**config.mk**
```make
export PLATFORM = asap7
export DESIGN_NAME = pnb_tx_scheduler_flat
export DESIGN_NICKNAME = d
export VERILOG_FILES = /design/src/rtl/pnb_pkg.sv /design/src/rtl/pnb_tx_scheduler_if.sv /design/src/rtl/pnb_rr_arb.sv /design/src/rtl/pnb_tx_scheduler.sv /design/src/flat_wrapper.sv
export SDC_FILE = /design/constraint.sdc
export NUM_CORES = 1
export LEC_CHECK = 0
export BUFFER_PORTS_ARGS = -buffer_cell BUFx2_ASAP7_75t_R
export CORE_ASPECT_RATIO = 0.5
export CORE_MARGIN = 1.5
export CORE_UTILIZATION = 63
export CORNER = TC
export CTS_BUF_LIST = BUFx4_ASAP7_75t_R BUFx8_ASAP7_75t_R
export DETAILED_ROUTE_END_ITERATION = 16
export PLACE_DENSITY = 0.89
export SETUP_SLACK_MARGIN = 10.0
export SYNTH_ARGS = -nofsm -noshare
export SYNTH_HDL_FRONTEND = slang
export SYNTH_HIERARCHICAL = 1
export SYNTH_MINIMUM_KEEP_SIZE = 0
export SYNTH_SLANG_ARGS = --single-unit
```
**constraint.sdc**
```tcl
# times in ps, capacitances in fF
create_clock -name sck -period 700 [get_ports sck]
set_clock_uncertainty 15 [all_clocks]
set_input_delay 105 -clock sck [delete_from_list [all_inputs] [get_ports sck]]
set_output_delay 105 -clock sck [all_outputs]
set_load 5 [all_outputs]
```
**src/rtl/pnb_pkg.sv**
```systemverilog
// Shared framing constants and FSM state type for the inter-FPGA PNB SPI link.
// Protocol_analysis reuses the sync and width constants from here.
package pnb_pkg;

    localparam logic [7:0]  PNB_SYNC      = 8'hA5;
    localparam int unsigned PNB_PAYLOAD_W = 41;
    localparam int unsigned PNB_FRAME_W   = 51;

    typedef enum logic [1:0] {
        StIdle,
        StShift,
        StWaitCs,
        StGap
    } pnb_state_e;

    // Sync, source id, payload, then even parity over source id and payload.
    function automatic logic [PNB_FRAME_W-1:0] pnb_build_frame(
        input logic                     src,
        input logic [PNB_PAYLOAD_W-1:0] payload
    );
        return {PNB_SYNC, src, payload, ^{src, payload}};
    endfunction

endpackage

```
**src/rtl/pnb_tx_scheduler_if.sv**
```systemverilog
// Requester handshakes, chip select and serial output of the PNB transmit scheduler.
// master = requesters/link side, slave = scheduler.
interface pnb_tx_scheduler_if;
    import pnb_pkg::*;

    logic                     cs;
    logic                     req0_valid;
    logic [PNB_PAYLOAD_W-1:0] req0_data;
    logic                     req0_ready;
    logic                     req1_valid;
    logic [PNB_PAYLOAD_W-1:0] req1_data;
    logic                     req1_ready;
    logic                     dataout;
    logic                     vld;
    logic                     busy;
    logic                     drop_err;

    modport master (
        output cs, req0_valid, req0_data, req1_valid, req1_data,
        input  req0_ready, req1_ready, dataout, vld, busy, drop_err
    );

    modport slave (
        input  cs, req0_valid, req0_data, req1_valid, req1_data,
        output req0_ready, req1_ready, dataout, vld, busy, drop_err
    );

endinterface

```
**src/rtl/pnb_rr_arb.sv**
```systemverilog
// Two-way round-robin arbiter; the last-grant pointer moves only on an accepted grant.
module pnb_rr_arb (
    input  logic       sck_i,
    input  logic       rstn_i,
    input  logic [1:0] req_i,
    input  logic       accept_i,
    output logic       gnt_any_o,
    output logic       gnt_idx_o
);

    logic last_q;

    always_comb begin
        gnt_any_o = |req_i;
        // On a tie the requester not served last wins.
        if (&req_i) begin
            gnt_idx_o = ~last_q;
        end else begin
            gnt_idx_o = req_i[1];
        end
    end

    always_ff @(posedge sck_i) begin
        if (!rstn_i) begin
            last_q <= 1'b1;
        end else if (accept_i) begin
            last_q <= gnt_idx_o;
        end
    end

endmodule

```
**src/rtl/pnb_tx_scheduler.sv**
```systemverilog
// Transmit scheduler for the PNB SPI link: arbitrates two requesters, frames the payload
// and streams it MSB first, restarting the frame on chip-select loss up to MAX_RETRY times.
module pnb_tx_scheduler
    import pnb_pkg::*;
#(
    parameter int unsigned MAX_RETRY = 3,
    parameter int unsigned GAP_CYC   = 1
) (
    input logic               sck,
    input logic               rstn,
    pnb_tx_scheduler_if.slave bus
);

    localparam logic [2:0] MaxRetry = 3'(MAX_RETRY);
    localparam logic [3:0] GapLast  = 4'(GAP_CYC - 1);
    localparam logic [5:0] LastBit  = 6'(PNB_FRAME_W - 1);

    pnb_state_e               state_q;
    logic [PNB_FRAME_W-1:0]   frame_q;
    logic [5:0]               bitcnt_q;
    logic [2:0]               retry_q;
    logic [3:0]               gapcnt_q;
    logic                     vld_q;
    logic                     dataout_q;
    logic                     busy_q;
    logic                     drop_err_q;

    logic                     gnt_any;
    logic                     gnt_idx;
    logic                     accept;
    logic [PNB_PAYLOAD_W-1:0] gnt_data;
    logic [PNB_FRAME_W-1:0]   new_frame;

    pnb_rr_arb u_arb (
        .sck_i     (sck),
        .rstn_i    (rstn),
        .req_i     ({bus.req1_valid, bus.req0_valid}),
        .accept_i  (accept),
        .gnt_any_o (gnt_any),
        .gnt_idx_o (gnt_idx)
    );

    // Ready is only offered in IDLE with cs low, so a held frame is never overwritten.
    assign accept    = rstn && (state_q == StIdle) && !bus.cs && gnt_any;
    assign gnt_data  = gnt_idx ? bus.req1_data : bus.req0_data;
    assign new_frame = pnb_build_frame(gnt_idx, gnt_data);

    assign bus.req0_ready = accept && !gnt_idx;
    assign bus.req1_ready = accept && gnt_idx;
    assign bus.dataout    = dataout_q;
    assign bus.vld        = vld_q;
    assign bus.busy       = busy_q;
    assign bus.drop_err   = drop_err_q;

    always_ff @(posedge sck) begin
        if (!rstn) begin
            state_q    <= StIdle;
            frame_q    <= '0;
            bitcnt_q   <= '0;
            retry_q    <= '0;
            gapcnt_q   <= '0;
            vld_q      <= 1'b0;
            dataout_q  <= 1'b0;
            busy_q     <= 1'b0;
            drop_err_q <= 1'b0;
        end else begin
            drop_err_q <= 1'b0;
            unique case (state_q)
                StIdle: begin
                    if (accept) begin
                        frame_q   <= new_frame;
                        bitcnt_q  <= '0;
                        retry_q   <= '0;
                        vld_q     <= 1'b1;
                        dataout_q <= new_frame[PNB_FRAME_W-1];
                        busy_q    <= 1'b1;
                        state_q   <= StShift;
                    end
                end
                StShift: begin
                    // bitcnt_q indexes the bit currently on dataout.
                    if (bus.cs) begin
                        vld_q     <= 1'b0;
                        dataout_q <= 1'b0;
                        bitcnt_q  <= '0;
                        state_q   <= StWaitCs;
                    end else if (bitcnt_q == LastBit) begin
                        vld_q     <= 1'b0;
                        dataout_q <= 1'b0;
                        bitcnt_q  <= '0;
                        gapcnt_q  <= '0;
                        state_q   <= StGap;
                    end else begin
                        bitcnt_q  <= bitcnt_q + 6'd1;
                        dataout_q <= frame_q[LastBit - bitcnt_q - 6'd1];
                    end
                end
                StWaitCs: begin
                    if (!bus.cs) begin
                        if (retry_q < MaxRetry) begin
                            retry_q   <= retry_q + 3'd1;
                            vld_q     <= 1'b1;
                            dataout_q <= frame_q[PNB_FRAME_W-1];
                            state_q   <= StShift;
                        end else begin
                            drop_err_q <= 1'b1;
                            gapcnt_q   <= '0;
                            state_q    <= StGap;
                        end
                    end
                end
                StGap: begin
                    if (gapcnt_q == GapLast) begin
                        busy_q  <= 1'b0;
                        state_q <= StIdle;
                    end else begin
                        gapcnt_q <= gapcnt_q + 4'd1;
                    end
                end
                default: state_q <= StIdle;
            endcase
        end
    end

endmodule

```
**src/flat_wrapper.sv**
```systemverilog
// flat-port wrapper written by rule: the top's interface ports become plain ports
module pnb_tx_scheduler_flat import pnb_pkg::*;
#(
    parameter int unsigned MAX_RETRY = 3,
    parameter int unsigned GAP_CYC   = 1
)
  (sck, rstn, bus_cs, bus_req0_valid, bus_req0_data, bus_req1_valid, bus_req1_data, bus_req0_ready, bus_req1_ready, bus_dataout, bus_vld, bus_busy, bus_drop_err);
  pnb_tx_scheduler_if bus_i ();
  input logic sck;
  input logic rstn;
  input wire logic [$bits(bus_i.cs)-1:0] bus_cs;
  input wire logic [$bits(bus_i.req0_valid)-1:0] bus_req0_valid;
  input wire logic [$bits(bus_i.req0_data)-1:0] bus_req0_data;
  input wire logic [$bits(bus_i.req1_valid)-1:0] bus_req1_valid;
  input wire logic [$bits(bus_i.req1_data)-1:0] bus_req1_data;
  output wire logic [$bits(bus_i.req0_ready)-1:0] bus_req0_ready;
  output wire logic [$bits(bus_i.req1_ready)-1:0] bus_req1_ready;
  output wire logic [$bits(bus_i.dataout)-1:0] bus_dataout;
  output wire logic [$bits(bus_i.vld)-1:0] bus_vld;
  output wire logic [$bits(bus_i.busy)-1:0] bus_busy;
  output wire logic [$bits(bus_i.drop_err)-1:0] bus_drop_err;
  assign bus_i.cs = bus_cs;
  assign bus_i.req0_valid = bus_req0_valid;
  assign bus_i.req0_data = bus_req0_data;
  assign bus_i.req1_valid = bus_req1_valid;
  assign bus_i.req1_data = bus_req1_data;
  assign bus_req0_ready = bus_i.req0_ready;
  assign bus_req1_ready = bus_i.req1_ready;
  assign bus_dataout = bus_i.dataout;
  assign bus_vld = bus_i.vld;
  assign bus_busy = bus_i.busy;
  assign bus_drop_err = bus_i.drop_err;
  pnb_tx_scheduler #(.MAX_RETRY(MAX_RETRY), .GAP_CYC(GAP_CYC)) u_core (.sck(sck), .rstn(rstn), .bus(bus_i));
endmodule
```
Word-level counts from Yosys, hierarchy flattened
Cells that the tools add are included.
- $add $sub $neg: 5
- multipliers: 0
- divide/modulo/power cells: 0
- $lt $le $gt $ge: 2
- equal/unequal tests: 13
- shift operators: 0
- multiplexer cells: 39
- bitwise logic cells: 3
- reductions and logical operators: 26
- operators by type and width (cell ; count):
    $reduce_xor A42 Y1 ; 1
    $mux W41 ; 1
    $mux W4 ; 5
    $mux W6 ; 3
    $mux W1 ; 13
    $mux W2 ; 6
    $pmux W4 S3 ; 1
    $pmux W6 S2 ; 1
    $reduce_and A4 Y1 ; 3
    $mux W3 ; 3
    $ne A2 B1 Y1 const B ; 4
    $ne A2 B2 Y1 const B ; 4
    $pmux W2 S4 ; 1
    $lt A6 B7 Y1 const B ; 1
    $add A6 B1 Y6 const B ; 1
    $bmux W1 S6 ; 1
    $eq A6 B6 Y1 const B ; 1
    $pmux W1 S3 ; 2
    $pmux W3 S2 ; 1
    $reduce_and A2 Y1 ; 3
    $reduce_and A6 Y1 ; 1
    $reduce_bool A2 Y1 ; 3
    $reduce_bool A3 Y1 ; 2
    $sub A6 B1 Y6 const B ; 1
    17 further kinds ; 25
- bits in registers: 64
- latch bits: 0
- RAM bits: 0
- memory bits (read-only): 0
- input bits: 87
- output and inout port bits: 6
- logic and storage cells: 98
- memories kept: 0

Longest topological paths before layout
Gate-level depths: netlist of run 1.
- depth after elaboration: 7
- gate-level depth with buffers: 12
- depth with buffers taken out: 11

Modules after synthesis
Netlist of run 1, hierarchy kept.
- by module, submodules not included (module ; times used ; cells an instance ; area each (um^2) ; seq. area each (um^2)):
    pnb_tx_scheduler ; 1 ; 553 ; 67.899 ; 18.371
    pnb_rr_arb ; 1 ; 6 ; 0.773 ; 0.292

Worst setup path before layout of run 1
OpenSTA, ideal clock, no wires.
- path type: input -> register
- start: input port bus_req0_valid
- end: register u_core.frame_q[0]
- setup time: 20.1 ps
- arrival: 368.6 ps
- required time: 664.9 ps
- slack: 296.3 ps
- stages on the path: 12
- buffers on the path: 1
- cells stage by stage: INVx1 OA21x2 INVx3 BUFx6f AND2x2 AO21x1 XNOR2x1 XNOR2x1 XNOR2x1 XNOR2x1 XNOR2x1 OA211x2
- cells in the longest elaborated chain, start to end: 4
- elaborated cells on any way between the ends: 7
- those cells by class: mux (2); reduce/logical (5)
- RTL lines (what ; line ; text):
    from (decl) ; flat_wrapper.sv:12 ; input wire logic [$bits(bus_i.req0_valid)-1:0] bus_req0_valid;
    $reduce_and A2 Y1 * ; pnb_rr_arb.sv:16 ; if (&req_i) begin
    $mux W1 * ; pnb_rr_arb.sv:16 ;
    net u_core.gnt_idx ; pnb_tx_scheduler.sv:29 ; logic gnt_idx;
    $mux W41 ; pnb_tx_scheduler.sv:45 ; assign gnt_data = gnt_idx ? bus.req1_data : bus.req0_data;
    $reduce_xor A42 Y1 * ; pnb_pkg.sv:21 ; return {PNB_SYNC, src, payload, ^{src, payload}};
    to (signal assigned) ; pnb_tx_scheduler.sv:71 ; frame_q <= new_frame;
    to (decl) ; pnb_tx_scheduler.sv:19 ; logic [PNB_FRAME_W-1:0] frame_q;
Mark *: on every way through the listed nets, which the timed path passes. The rest lies on a longest branch.
A chain may end at the register's enable or synchronous reset.

Worst setup path in the final report of run 1
- start: input port rstn
- end: output port bus_req0_ready
- cells in the longest elaborated chain, start to end: 4
- RTL lines (what ; line ; text):
    from (decl) ; flat_wrapper.sv:10 ; input logic rstn;
    $logic_and A1 B1 Y1 (3 in series) ; pnb_tx_scheduler.sv:44 ; assign accept = rstn && (state_q == StIdle) && !bus.cs && gnt_any;
    net u_core.accept ; pnb_tx_scheduler.sv:30 ; logic accept;
    $logic_and A1 B1 Y1 ; pnb_tx_scheduler.sv:48 ; assign bus.req0_ready = accept && !gnt_idx;
    to (decl) ; flat_wrapper.sv:16 ; output wire logic [$bits(bus_i.req0_ready)-1:0] bus_req0_ready;
The timed path passes the listed nets, and every way through them passes these cells.

==> results of run 1 <==
area by class of cell:
| type | count | share of cell area, % |
|---|---|---|
| Sequential cell | 64 | 24.7 |
| Clock inverter | 4 | 0.329 |
| Clock buffer | 11 | 1.58 |
| Timing Repair Buffer | 94 | 9.12 |
| Inverter | 26 | 1.66 |
| Multi-Input combinational cell | 430 | 60.6 |
| Tap cell | 52 | 2.01 |
power breakdown:
group	internal, mW	leakage [nW]	switching [mW]	total, mW
sequential	0.120	14.2	0.00736	0.127
combinational	0.0670	52.2	0.0491	0.116
clock	0.0319	1.66	0.0374	0.0693
total	0.218	68.1	0.0938	0.312
worst paths after layout:
check / start / end / slack, ps / cells after the start
max: rstn / bus_req0_ready / 211 / 6
min: u_core/frame_q[42]$_SDFFE_PN0P_ / u_core/frame_q[42]$_SDFFE_PN0P_ / 45 / 1
max reg2reg: u_core/bitcnt_q[1]$_SDFFE_PN0P_ / u_core/gapcnt_q[2]$_SDFFE_PN0P_ / 266 / 9
min reg2reg: u_core/frame_q[42]$_SDFFE_PN0P_ / u_core/frame_q[42]$_SDFFE_PN0P_ / 45 / 1
through the flow:
step,std cells,area (um2),setup slack (ps)
after floorplan,559,68.7,296
after global placement,666,74.0,213
after detailed placement,666,74.0,210
after CTS,681,75.5,214
after global routing,681,75.5,205
final,681,75.5,211
routing by layer:
metal | global-route usage, % | vias to the layer above
M1 | - | 2018
M6 | 0 | 0
M3 | 14.7 | 365
M7 | 0 | -
M5 | 2.83 | 0
M4 | 4.87 | 52
M2 | 22.3 | 2643
cell usage after synthesis:
library cell,instances,area (um2)
BUFx2,32,2.33
AND3x1,11,0.962
INVx1,22,0.962
AO21x2,1,0.102
OR3x1,17,1.49
OR4x1,2,0.204
OR5x1,1,0.117
NAND2x1,50,4.37
BUFx6f,2,0.292
BUFx3,5,0.437
AND2x2,79,6.91
NOR2x1,6,0.525
AND5x1,1,0.117
OA211x2,56,6.53
AOI221x1,1,0.204
XNOR2x2,43,6.90
NAND2x2,1,0.146
OA21x2,17,1.74
OA31x2,1,0.219
AND4x1,4,0.408
INVx3,2,0.146
INVx4,1,0.0875
INVx2,1,0.0583
XOR2x2,4,0.642
OAI21x1,6,0.700
DFFHQNx1,64,18.7
OR2x2,10,0.875
AO21x1,88,7.70
AOI21x1,6,0.700
AO32x1,1,0.117
OA22x2,4,0.583
AOI211x1,3,0.525
XNOR2x1,16,2.80
OR2x4,1,0.117
worst max-delay path, cell delays in order:
cell     delay, ps
BUFx2           77
NAND2x1         29
OR4x1           46
INVx1           37
AND2x2          36
BUFx2           30
flip-flops by register name, summed over array words and instances, names as in the netlist:
| signal | flops |
|---|---|
| u_core/bitcnt_q | 6 |
| u_core/bus.busy | 1 |
| u_core/bus.dataout | 1 |
| u_core/bus.drop_err | 1 |
| u_core/bus.vld | 1 |
| u_core/frame_q | 44 |
| u_core/gapcnt_q | 4 |
| u_core/retry_q | 3 |
| u_core/state_q | 2 |
| u_core/u_arb/last_q | 1 |
placed cells by master (no fill, tap or decap), types with 4 or more instances in the layout:
| master | synthesis | final |
|---|---|---|
| INVx1 | 22 | 22 |
| AND2x2 | 79 | 79 |
| AOI21x1 | 6 | 6 |
| BUFx2 | 32 | 92 |
| NOR2x1 | 6 | 6 |
| DFFHQNx1 | 64 | 64 |
| OAI21x1 | 6 | 6 |
| AND4x1 | 4 | 4 |
| XNOR2x2 | 43 | 43 |
| OA22x2 | 4 | 4 |
| AO21x1 | 88 | 88 |
| OR3x1 | 17 | 17 |
| OA211x2 | 56 | 56 |
| XOR2x2 | 4 | 4 |
| AND3x1 | 11 | 11 |
| NAND2x1 | 50 | 50 |
| OA21x2 | 17 | 17 |
| OR2x2 | 10 | 10 |
| INVx2 | 1 | 4 |
| XNOR2x1 | 16 | 16 |
| BUFx4 | 0 | 10 |
cells by family after synthesis:
kind of cell | Yosys count | share of synthesized area (%)
AOI/OAI and AO/OA | 184 | 27.8
xor gates and xnor gates | 63 | 15.1
buffers and inverters | 65 | 6.28
DFF | 64 | 27.2
and+or+nand+nor | 183 | 23.7
==> results summary, run 1 <==
The maximum achievable frequency is 2040 MHz. The max-slew violation count is 0. The leakage power total is 68.1 nW. The power per cell area came out at 4140 nW/um2. At the end of routability-driven placement, the weighted congestion stood at 0.550. The final clock period utilization by the worst path came out at 69.9%. The area taken by multi-input logic gates came out at 45.7 um2. The utilization after layout is 72.9%. The flip-flop and latch count after synthesis came out at 64. The maximum buffer depth of the clock tree is 2. Input and output buffers added on the ports amount to 92. The number of warnings issued by yosys is 34. The number of maximum-capacitance constraint violations is 0.

The category of the worst setup path launch point is an input port. The number of buffers inserted to repair setup after CTS came out at 0. The first global-routing pass estimated 2220 um of wire. The number of failing hold endpoints at the final stage is 0. The post-synthesis instance area came out at 68.7 um2. The largest net degree at the start of global routing came out at 84.

The cell count after synthesis came out at 559. The global router's overall resource usage is 9.09%. The number of sinks handled by clock tree synthesis came out at 64.

The highest routing layer actually used is M5. The area overhead of the layout relative to synthesis is 9.87%. Buffers inserted to repair hold after CTS numbered 0. 0 antenna diodes ended up in the layout.

The footprint of the flip-flops and latches is 18.7 um2. The count of nets left with antenna violations after detail routing came out at 0. The floorplan die area is 184 um2. The cell sitting at the root of the clock tree is a BUFx4. The CTS tree is done. The cell row count is 26. The floorplan core area came out at 103 um2. The final count of negative-setup-slack endpoints came out at 0. Setup repair after global routing left no endpoint under its margin. For the finished layout, the period the worst path requires is 489 ps.

The largest driver fanout on the critical path came out at 59. The final setup TNS is 0 ps. Dividing the detail-routed wire length by the instance count gives 2.00 um. The detailed placement HPWL came out at 1060 um. The M4 wire length came out at 223 um.

Overall power consumption after layout is estimated at 0.312 mW. Synthesis produced a netlist with a net count of 646. The largest vdd supply drop is 1590 uV.

For this run, the register share of the synthesized area comes to 27.2%. For this block, wires on M2 add up to 526 um. The DRC violation total after the first TritonRoute iteration is 204.

The die outline height is 10.4 um. The min-delay analysis places its worst path in the category register to register. The sum of routed wire length over all layers came out at 1360 um. The number of cells upsized or downsized after cts is 0. STA classifies the critical path endpoint as an output port.

The M3 wire length is 558 um. After filler insertion, the fill cell instance count of the layout stands at 578. The vias after detailed routing came out at 5078. The number of global-route vias before repair is 4649. The number of levels in the clock H-tree came out at 3.

The path type of the worst setup path is input port to output port. The initial core utilization came out at 66.4%. The number of iterations in the first detailed-routing pass came out at 4. The run finished with clean final reports.

Clock-pin slew was measured on the worst setup and hold paths at 20 ps. The data arrival time of the critical path came out at 369 ps. The clock buffer count from CTS came out at 9. The worst-case hold slack is 44.7 ps.

A synthesized cell averages 0.123 um2. The required time at the endpoint of the critical path is 580 ps. During I/O placement, the number of pins put on the boundary was 93. In this run, distinct cell masters in the synthesized netlist total 34.

The DRC violations left is 0. The routed via count divided by cell count came out at 7.46. The post-route netlist has 52.5% of its cells at a drive strength greater than 1. The insertion delay to the later sink of the worst-skew pair is 62 ps.

The horizontal extent of the die is 17.8 um. The total overflow left after global routing is 0. In the final design database the tool counted 712 nets. The normalized max-slew margin came out at 20.4%. The actual slew at the worst max-slew pin came out at 255 ps.
Power figures use the tool's default switching activity.
==> run 2: changes to the inputs <==
--- a/config.mk
+++ b/config.mk
@@ -8,11 +8,11 @@
 export BUFFER_PORTS_ARGS = -buffer_cell BUFx2_ASAP7_75t_R
 export CORE_ASPECT_RATIO = 0.5
 export CORE_MARGIN = 1.5
-export CORE_UTILIZATION = 63
+export CORE_UTILIZATION = 59
 export CORNER = TC
 export CTS_BUF_LIST = BUFx4_ASAP7_75t_R BUFx8_ASAP7_75t_R
 export DETAILED_ROUTE_END_ITERATION = 16
-export PLACE_DENSITY = 0.89
+export PLACE_DENSITY = 0.84
 export SETUP_SLACK_MARGIN = 10.0
 export SYNTH_ARGS = -nofsm -noshare
 export SYNTH_HDL_FRONTEND = slang
==> constraint.sdc (replaced) <==
# times in ps, capacitances in fF
create_clock -name sck -period 500 [get_ports sck]
set_clock_uncertainty 15 [all_clocks]
set_input_delay 75 -clock sck [delete_from_list [all_inputs] [get_ports sck]]
set_output_delay 75 -clock sck [all_outputs]
set_load 5 [all_outputs]
==> run 2 against run 1 <==
  * Via count decreased by 0.18%
  * Total power increased by 43%
  * Final cell count increased by 1.5%
  * Die area increased by 5.2%
  * Critical path type is now register to output port
  * Combinational power increased by 43%
  * Core utilization decreased by 3.9 points
  * Worst setup slack got worse by 160 ps
  * Non-clock buffer count increased by 7
  * Flip-flop and latch count unchanged
  * Cell area increased by 1.6%
  * Routed wire length increased by 3.9%
==> results summary, run 2 (synthesized netlist as in run 1, its figures left out) <==
The antenna diode count came out at 0. The final count of negative-setup-slack endpoints is 0. In this design, the stage delay of the slowest critical-path cell is 96 ps.

The min-delay analysis places its worst path in the category input port to register. The flow ran to the end, and the final reports show no timing, DRC or antenna violations. The maximum achievable frequency came out at 2230 MHz. The number of buffers inserted to repair setup after CTS is 0.

The average wire per cell in the routed design is 2.05 um. The clock buffer count from CTS is 9. The path type of the worst setup path is register to output port. The number of flip-flops under the largest register name came out at 44. The slowest stage of the critical path belongs to the cell DFFHQNx1. The clock reaches the later pin of the worst-skew pair after 65 ps. Prior to clock tree synthesis, the placed netlist has a worst setup slack of 68.2 ps. The initial core utilization is 61.9%. The number of failing hold endpoints at the final stage came to 0. The largest net degree at the start of global routing came out at 84. The sum of buffers and inverters on the critical path is 3. The M2 layer wirelength in the final routing came out at 595 um. The least setup slack across all paths after layout came out at 51.1 ps. The routed via count divided by cell count came out at 7.34. Subtracting the final worst setup slack from the clock period gives 449 ps. The most numerous cell type found on the critical path is INVx1. The count of hold-fix buffers inserted at cts came out at 0. The floorplan die area is 194 um2. The vias after detailed routing is 5069. The count of nets left with antenna violations after detail routing is 0. The global router's overall resource usage is 8.89%. CTS placed an instance of BUFx4 at the clock tree root. The M4 wire length came out at 223 um. The largest driver fanout on the critical path is 13. The clock transition time at the flip-flop clock pins of the worst setup and hold paths came out at 24 ps. The maximum buffer depth of the clock tree is 2.

Buffers placed on the I/O ports in this run total 92. The part of the total power dissipated in combinational logic is 37.1%. The number of cells upsized or downsized after cts came out at 0. The horizontal extent of the die is 18.3 um. The global-route wire length before repair came out at 2250 um. The net switching power came out at 0.144 mW. The normalized max-slew margin is 42.2%.

After routing, the total negative slack on setup checks comes to 0 ps. The largest register by flop count is u_core/frame_q. Setup repair after global routing left no endpoint under its margin. The max-slew violation count is 0. The largest vdd supply drop is 1970 uV.

The first routing iteration left 129 violations. The die outline height is 10.6 um. The net switching share of the total power is 32.4%.

The power per cell area is 5820 nW/um2. In this run the count of I/O pins placed on the die edge is 93. The fraction of final layout cells sized beyond drive strength 1 came out at 53.1%.

The final clock period utilization by the worst path came out at 89.8%. The final instance area came out at 76.6 um2. STA classifies the critical path endpoint as an output port. The library cell used most frequently in the layout, excluding fill and tap cells, is BUFx2. The data arrival time of the critical path is 359 ps. Across the run, the number of max-cap violations was 0. The cell row count came out at 27. The routed design uses 551 um of M3 wire. The sum of routed wire length over all layers came out at 1420 um. In the layout the commonest cells are BUFx2 (92), AO21x1 (88), AND2x2 (79). In this design, the largest share of critical-path delay is due to buffers and inverters. The DRC violations left came out at 0.

The HPWL after detailed placement is 1100 um. The actual slew at the worst max-slew pin came out at 185 ps. The internal cell power is 0.302 mW. The signal on the critical path passes through INVx1 > OR4x1 > INVx1 > AND2x2 > BUFx2. The worst-case hold slack is 37.8 ps.

The post-detailed-placement cell area came out at 74.9 um2. The floorplan core area is 111 um2. The overflow left after global routing came out at 0.

The number of iterations in the first detailed-routing pass is 4. The area overhead of the layout relative to synthesis came out at 11.6%. Of the total power, registers draw 39.3%. The leakage power total is 69.9 nW. In the final design database the tool counted 719 nets. The CTS tree is done.

The filler cells instantiated in the layout total 616. The clock network is responsible for 23.5% of the overall power. Routability-driven placement finished with a final weighted congestion of 0.553.

The number of sinks handled by clock tree synthesis came out at 64. The required time at the endpoint of the critical path is 410 ps. The H-tree was split into 3 levels. The largest registers in the layout are u_core/frame_q (44), u_core/bitcnt_q (6), u_core/gapcnt_q (4). The number of global-route vias before repair is 4623. The category of the worst setup path launch point is a register.
-- run 2: changes by cell type in the layout (fill, tap and decap cells not counted) --
cell	before	now
BUFx3	2	6
BUFx4	10	9
BUFx6f	0	3
BUFx8	1	0
CKINVDCx5p33	0	1
INVx2	4	2
INVx3	3	2
INVx4	1	2
INVx5	0	4
-- run 2: through the flow --
step	utilization [%]	instances	power [mW]
finish	69.0	691	0.446
global route	69.0	691	0.459
CTS	69.0	691	0.446
detailed placement	67.4	675	0.347
global placement	67.4	675	0.346
floorplan	-	559	0.320
-- run 2: final timing paths --
path / end / slack, ps / start / cells after the start
worst max-delay path: bus_req0_ready / 51 / u_core/state_q[1]$_SDFFE_PN0P_ / 5
worst min-delay path: u_core/bus.drop_err$_SDFF_PP0_ / 38 / bus_cs / 3
worst max register to register: u_core/frame_q[0]$_SDFFE_PN0P_ / 100 / u_core/u_arb/last_q$_SDFFE_PN1P_ / 10
worst min register to register: u_core/frame_q[42]$_SDFFE_PN0P_ / 43 / u_core/frame_q[42]$_SDFFE_PN0P_ / 1
-- run 2: metal layers --
layer | part of all wire [%] | global-route usage [%] | up-vias
M1 | - | - | 2034
M2 | 42 | 22.6 | 2631
M3 | 39 | 14.0 | 356
M4 | 16 | 4.24 | 48
M5 | 3.3 | 2.65 | 0
M6 | 0 | 0 | 0
M7 | 0 | 0 | -
-- run 2: worst reg2reg max path, stage by stage (launching register included) --
cell      delay (ps)
DFFHQNx1          65
OA21x2            38
BUFx6f            37
AND2x2            44
AO21x1            28
XNOR2x1           25
XNOR2x2           32
XNOR2x1           23
XNOR2x2           38
XNOR2x1           20
OA211x2           31
-- run 2: final cells by class --
| cell class | count | area [um2] | share of cell area, % |
|---|---|---|---|
| Timing Repair Buffer | 101 | 7.67 | 10.0 |
| Inverter | 26 | 1.25 | 1.64 |
| Multi-Input combinational cell | 430 | 45.7 | 59.6 |
| Sequential cell | 64 | 18.7 | 24.3 |
| Tap cell | 54 | 1.57 | 2.05 |
| Clock buffer | 9 | 0.919 | 1.20 |
| Clock inverter | 7 | 0.875 | 1.14 |
-- run 2: power groups by stage --
stage / Combinational (mW) / Clock [mW] / Sequential [mW]
after floorplan: 0.140 / 0 / 0.180
after global placement: 0.164 / 0 / 0.182
after detailed placement: 0.165 / 0 / 0.182
after CTS: 0.165 / 0.105 / 0.175
after global routing: 0.172 / 0.110 / 0.176
final: 0.166 / 0.105 / 0.175
==> run 3: changes to the inputs <==
--- a/config.mk
+++ b/config.mk
@@ -5,14 +5,14 @@
 export SDC_FILE = /design/constraint.sdc
 export NUM_CORES = 1
 export LEC_CHECK = 0
-export BUFFER_PORTS_ARGS = -buffer_cell BUFx2_ASAP7_75t_R
+export BUFFER_PORTS_ARGS = -buffer_cell BUFx4_ASAP7_75t_R
 export CORE_ASPECT_RATIO = 0.5
 export CORE_MARGIN = 1.5
-export CORE_UTILIZATION = 59
+export CORE_UTILIZATION = 63
 export CORNER = TC
 export CTS_BUF_LIST = BUFx4_ASAP7_75t_R BUFx8_ASAP7_75t_R
 export DETAILED_ROUTE_END_ITERATION = 16
-export PLACE_DENSITY = 0.84
+export PLACE_DENSITY = 0.89
 export SETUP_SLACK_MARGIN = 10.0
 export SYNTH_ARGS = -nofsm -noshare
 export SYNTH_HDL_FRONTEND = slang
==> constraint.sdc (replaced) <==
# times in ps, capacitances in fF
create_clock -name sck -period 530 [get_ports sck]
set_clock_uncertainty 15 [all_clocks]
set_input_delay 79.5 -clock sck [delete_from_list [all_inputs] [get_ports sck]]
set_output_delay 79.5 -clock sck [all_outputs]
set_load 5 [all_outputs]
==> run 3 against run 2 <==
  * Worst hold slack improved by 5.2 ps
  * Critical path depth did not move
  * Highest routed layer unchanged
  * Combinational power fell by 2%
  * Routed wire length rose by 0.64%
  * Clock power fell by 5%
  * Final cell count fell by 0.87%
  * Core utilization rose by 6.9 points
  * Count of clock-buffer cells in the layout rose by 2
  * Sequential power fell by 5%
  * Non-clock buffer count fell by 4
  * Worst setup slack improved by 21 ps
  * Die area fell by 4.9%
==> results summary, run 3 (synthesized netlist as in run 1, its figures left out) <==
The count of nets left with antenna violations after detail routing came out at 0. The largest vdd supply drop is 1910 uV. The number of levels in the clock H-tree is 3.

After clock tree synthesis, the clock-pin slew on the worst setup and hold paths is 22 ps. The average wire per cell in the routed design came out at 2.08 um. In this run the static leakage power is 73.8 nW.

The number of flip-flops under the largest register name came out at 44. The cell that appears most often on the critical path is INVx1. In this run the deepest clock path goes through 2 buffers. The initial core utilization came out at 66.4%. The worst hold path belongs to the class register to register. Timing analysis after detailed placement gives a worst setup slack of 64.1 ps. The number of failing hold endpoints at the final stage is 0. The M4 track demand over resource in global routing is 4.43%.

Internal power comes to 0.300 mW. The number of global-route vias before repair is 4625. The final clock period utilization by the worst path is 86.4%. Detailed routing inserted a total of 5139 vias. The global router's overall resource usage came out at 9.39%.

Combinational cells account for 37.9% of the total power. The clock drives 64 sinks. In the global route stage, M3 resource usage came out at 15.7%.

The most common library cell in the layout ignoring fill and taps is BUFx4. The number of cells upsized or downsized after cts is 0. The clock buffer count from CTS came out at 9. The least setup slack across all paths after layout came out at 72.1 ps. The M2 usage is 23.0%. The die outline height came out at 10.4 um.

The part of the power in registers came out at 38.9%. The actual slew at the worst max-slew pin is 249 ps. After routing, the total negative slack on setup checks comes to 0 ps. The largest individual stage delay along the critical path comes from the cell DFFHQNx1.

The routed via count divided by cell count is 7.50. The final count of negative-setup-slack endpoints is 0. Buffers placed on the I/O ports in this run total 92. The count of hold-fix buffers inserted at cts came out at 0. The floorplan step defined a die boundary enclosing 184 um2. The normalized max-slew margin is 22.2%. 0 antenna diodes ended up in the layout. The cell sitting at the root of the clock tree is a BUFx4.

The max-slew violation count is 0. For this run the aggregate overflow at the end of global routing stands at 0. STA classifies the critical path endpoint as an output port. The global routing stage identified its most utilized layer as M2. TritonCTS built the clock tree. The required time at the endpoint of the critical path came out at 436 ps. The data arrival time of the critical path came out at 363 ps. The fraction of final layout cells sized beyond drive strength 1 came out at 52.8%.

By startpoint and endpoint, the worst setup path is classified as register to output port. Routability-driven placement finished with a final weighted congestion of 0.559. After detailed routing, the number of remaining DRC violations is 0. The clock network accounts for 23.3% of the total power.

Walking the worst path, the cells encountered are INVx1 > OR4x1 > INVx1 > AND2x2 > BUFx4. The net switching share of the total power is 30.0%. The global-route wire length before repair is 2280 um.

Detailed placement ended at an HPWL of 1110 um. Measured along the x axis, the die boundary spans 17.8 um. During I/O placement, the number of pins put on the boundary was 93.

The first detailed-routing pass ran for 4 iterations. STA classifies the critical path startpoint as a register. The sum of routed wire length over all layers is 1430 um.

The longest individual stage delay on the worst path is 99 ps. The insertion delay to the later sink of the worst-skew pair is 63 ps. The area overhead of the layout relative to synthesis is 14.4%. Dividing total power by cell area gives a power density of 5450 nW/um2.

Ranked by flip-flop count, first place goes to u_core/frame_q. The run finished with clean final reports. The count of nets after finishing is 715. The net switching power is 0.129 mW.

The M2 layer wirelength in the final routing came out at 545 um. The largest registers in the layout are u_core/frame_q (44), u_core/bitcnt_q (6), u_core/gapcnt_q (4). The DRC violation total after the first TritonRoute iteration came out at 166. The number of fill cells came out at 538. The M3 wire length is 599 um. Setup repair after global routing left no endpoint under its margin. The number of buffers inserted to repair setup after CTS came out at 0. The core region is 103 um2.

The largest driver fanout on the critical path is 14. In the layout the commonest cells are BUFx4 (101), AO21x1 (88), AND2x2 (79). The tool flagged a number of max-cap violations equal to 0. The maximum achievable frequency came out at 2180 MHz. The minimum clock period is 458 ps. The cell row count came out at 26. The largest net degree at the start of global routing is 84. Wire segments on M4 add up to 229 um in the final route.
## run 3: cell types whose count changed in the layout (fill, tap and decap cells not counted)
cell	delta
BUFx2	-92
BUFx4	+92
INVx5	-4
BUFx6f	-3
INVx3	+3
BUFx8	+2
BUFx3	-1
CKINVDCx5p33	-1
## run 3: layer usage
| layer | vias up | part of all wire (%) |
|---|---|---|
| M2 | 2673 | 38 |
| M6 | 0 | 0 |
| M7 | - | 0 |
| M5 | 0 | 3.6 |
| M4 | 48 | 16 |
| M1 | 2028 | - |
| M3 | 390 | 42 |
## run 3: layout make-up
type | count | area [um2] | share of cell area [%]
multi-input combinational | 430 | 45.7 | 58.1
sequential | 64 | 18.7 | 23.7
timing repair buffer | 97 | 9.83 | 12.5
tap | 52 | 1.52 | 1.93
clock buffer | 11 | 1.27 | 1.61
inverter | 26 | 1.25 | 1.60
clock inverter | 5 | 0.365 | 0.464
## run 3: metrics by stage
step,instances,hold WS (ps),util [%],area (um2),power (mW)
CTS,685,43.2,75.9,78.6,0.428
global route,685,42.1,75.9,78.6,0.441
floorplan,559,40.9,-,68.7,0.302
global placement,669,43.0,74.4,77.0,0.333
finish,685,43.0,75.9,78.6,0.428
detailed placement,669,44.0,74.4,77.0,0.334
## run 3: critical path, delay by kind of cell, from the launching register on
family	cells	cell delay, ps
flip-flops	1	99
buffers and inverters	3	114
AND/OR/NAND/NOR	2	84
## run 3: power groups by stage
stage | registers [mW] | clock network [mW] | logic (mW)
global route | 0.167 | 0.105 | 0.169
finish | 0.167 | 0.0996 | 0.162
global placement | 0.172 | 0 | 0.160
floorplan | 0.170 | 0 | 0.132
CTS | 0.167 | 0.0996 | 0.162
detailed placement | 0.172 | 0 | 0.162
## run 3: final timing paths
| kind | cells past startpoint | slack (ps) | start | endpoint |
|---|---|---|---|---|
| max | 5 | 72 | u_core/state_q[0]$_SDFFE_PN0P_ | bus_req0_ready |
| min | 1 | 43 | u_core/frame_q[42]$_SDFFE_PN0P_ | u_core/frame_q[42]$_SDFFE_PN0P_ |
| max reg2reg | 10 | 100 | u_core/u_arb/last_q$_SDFFE_PN1P_ | u_core/frame_q[0]$_SDFFE_PN0P_ |
| min reg2reg | 1 | 43 | u_core/frame_q[42]$_SDFFE_PN0P_ | u_core/frame_q[42]$_SDFFE_PN0P_ |
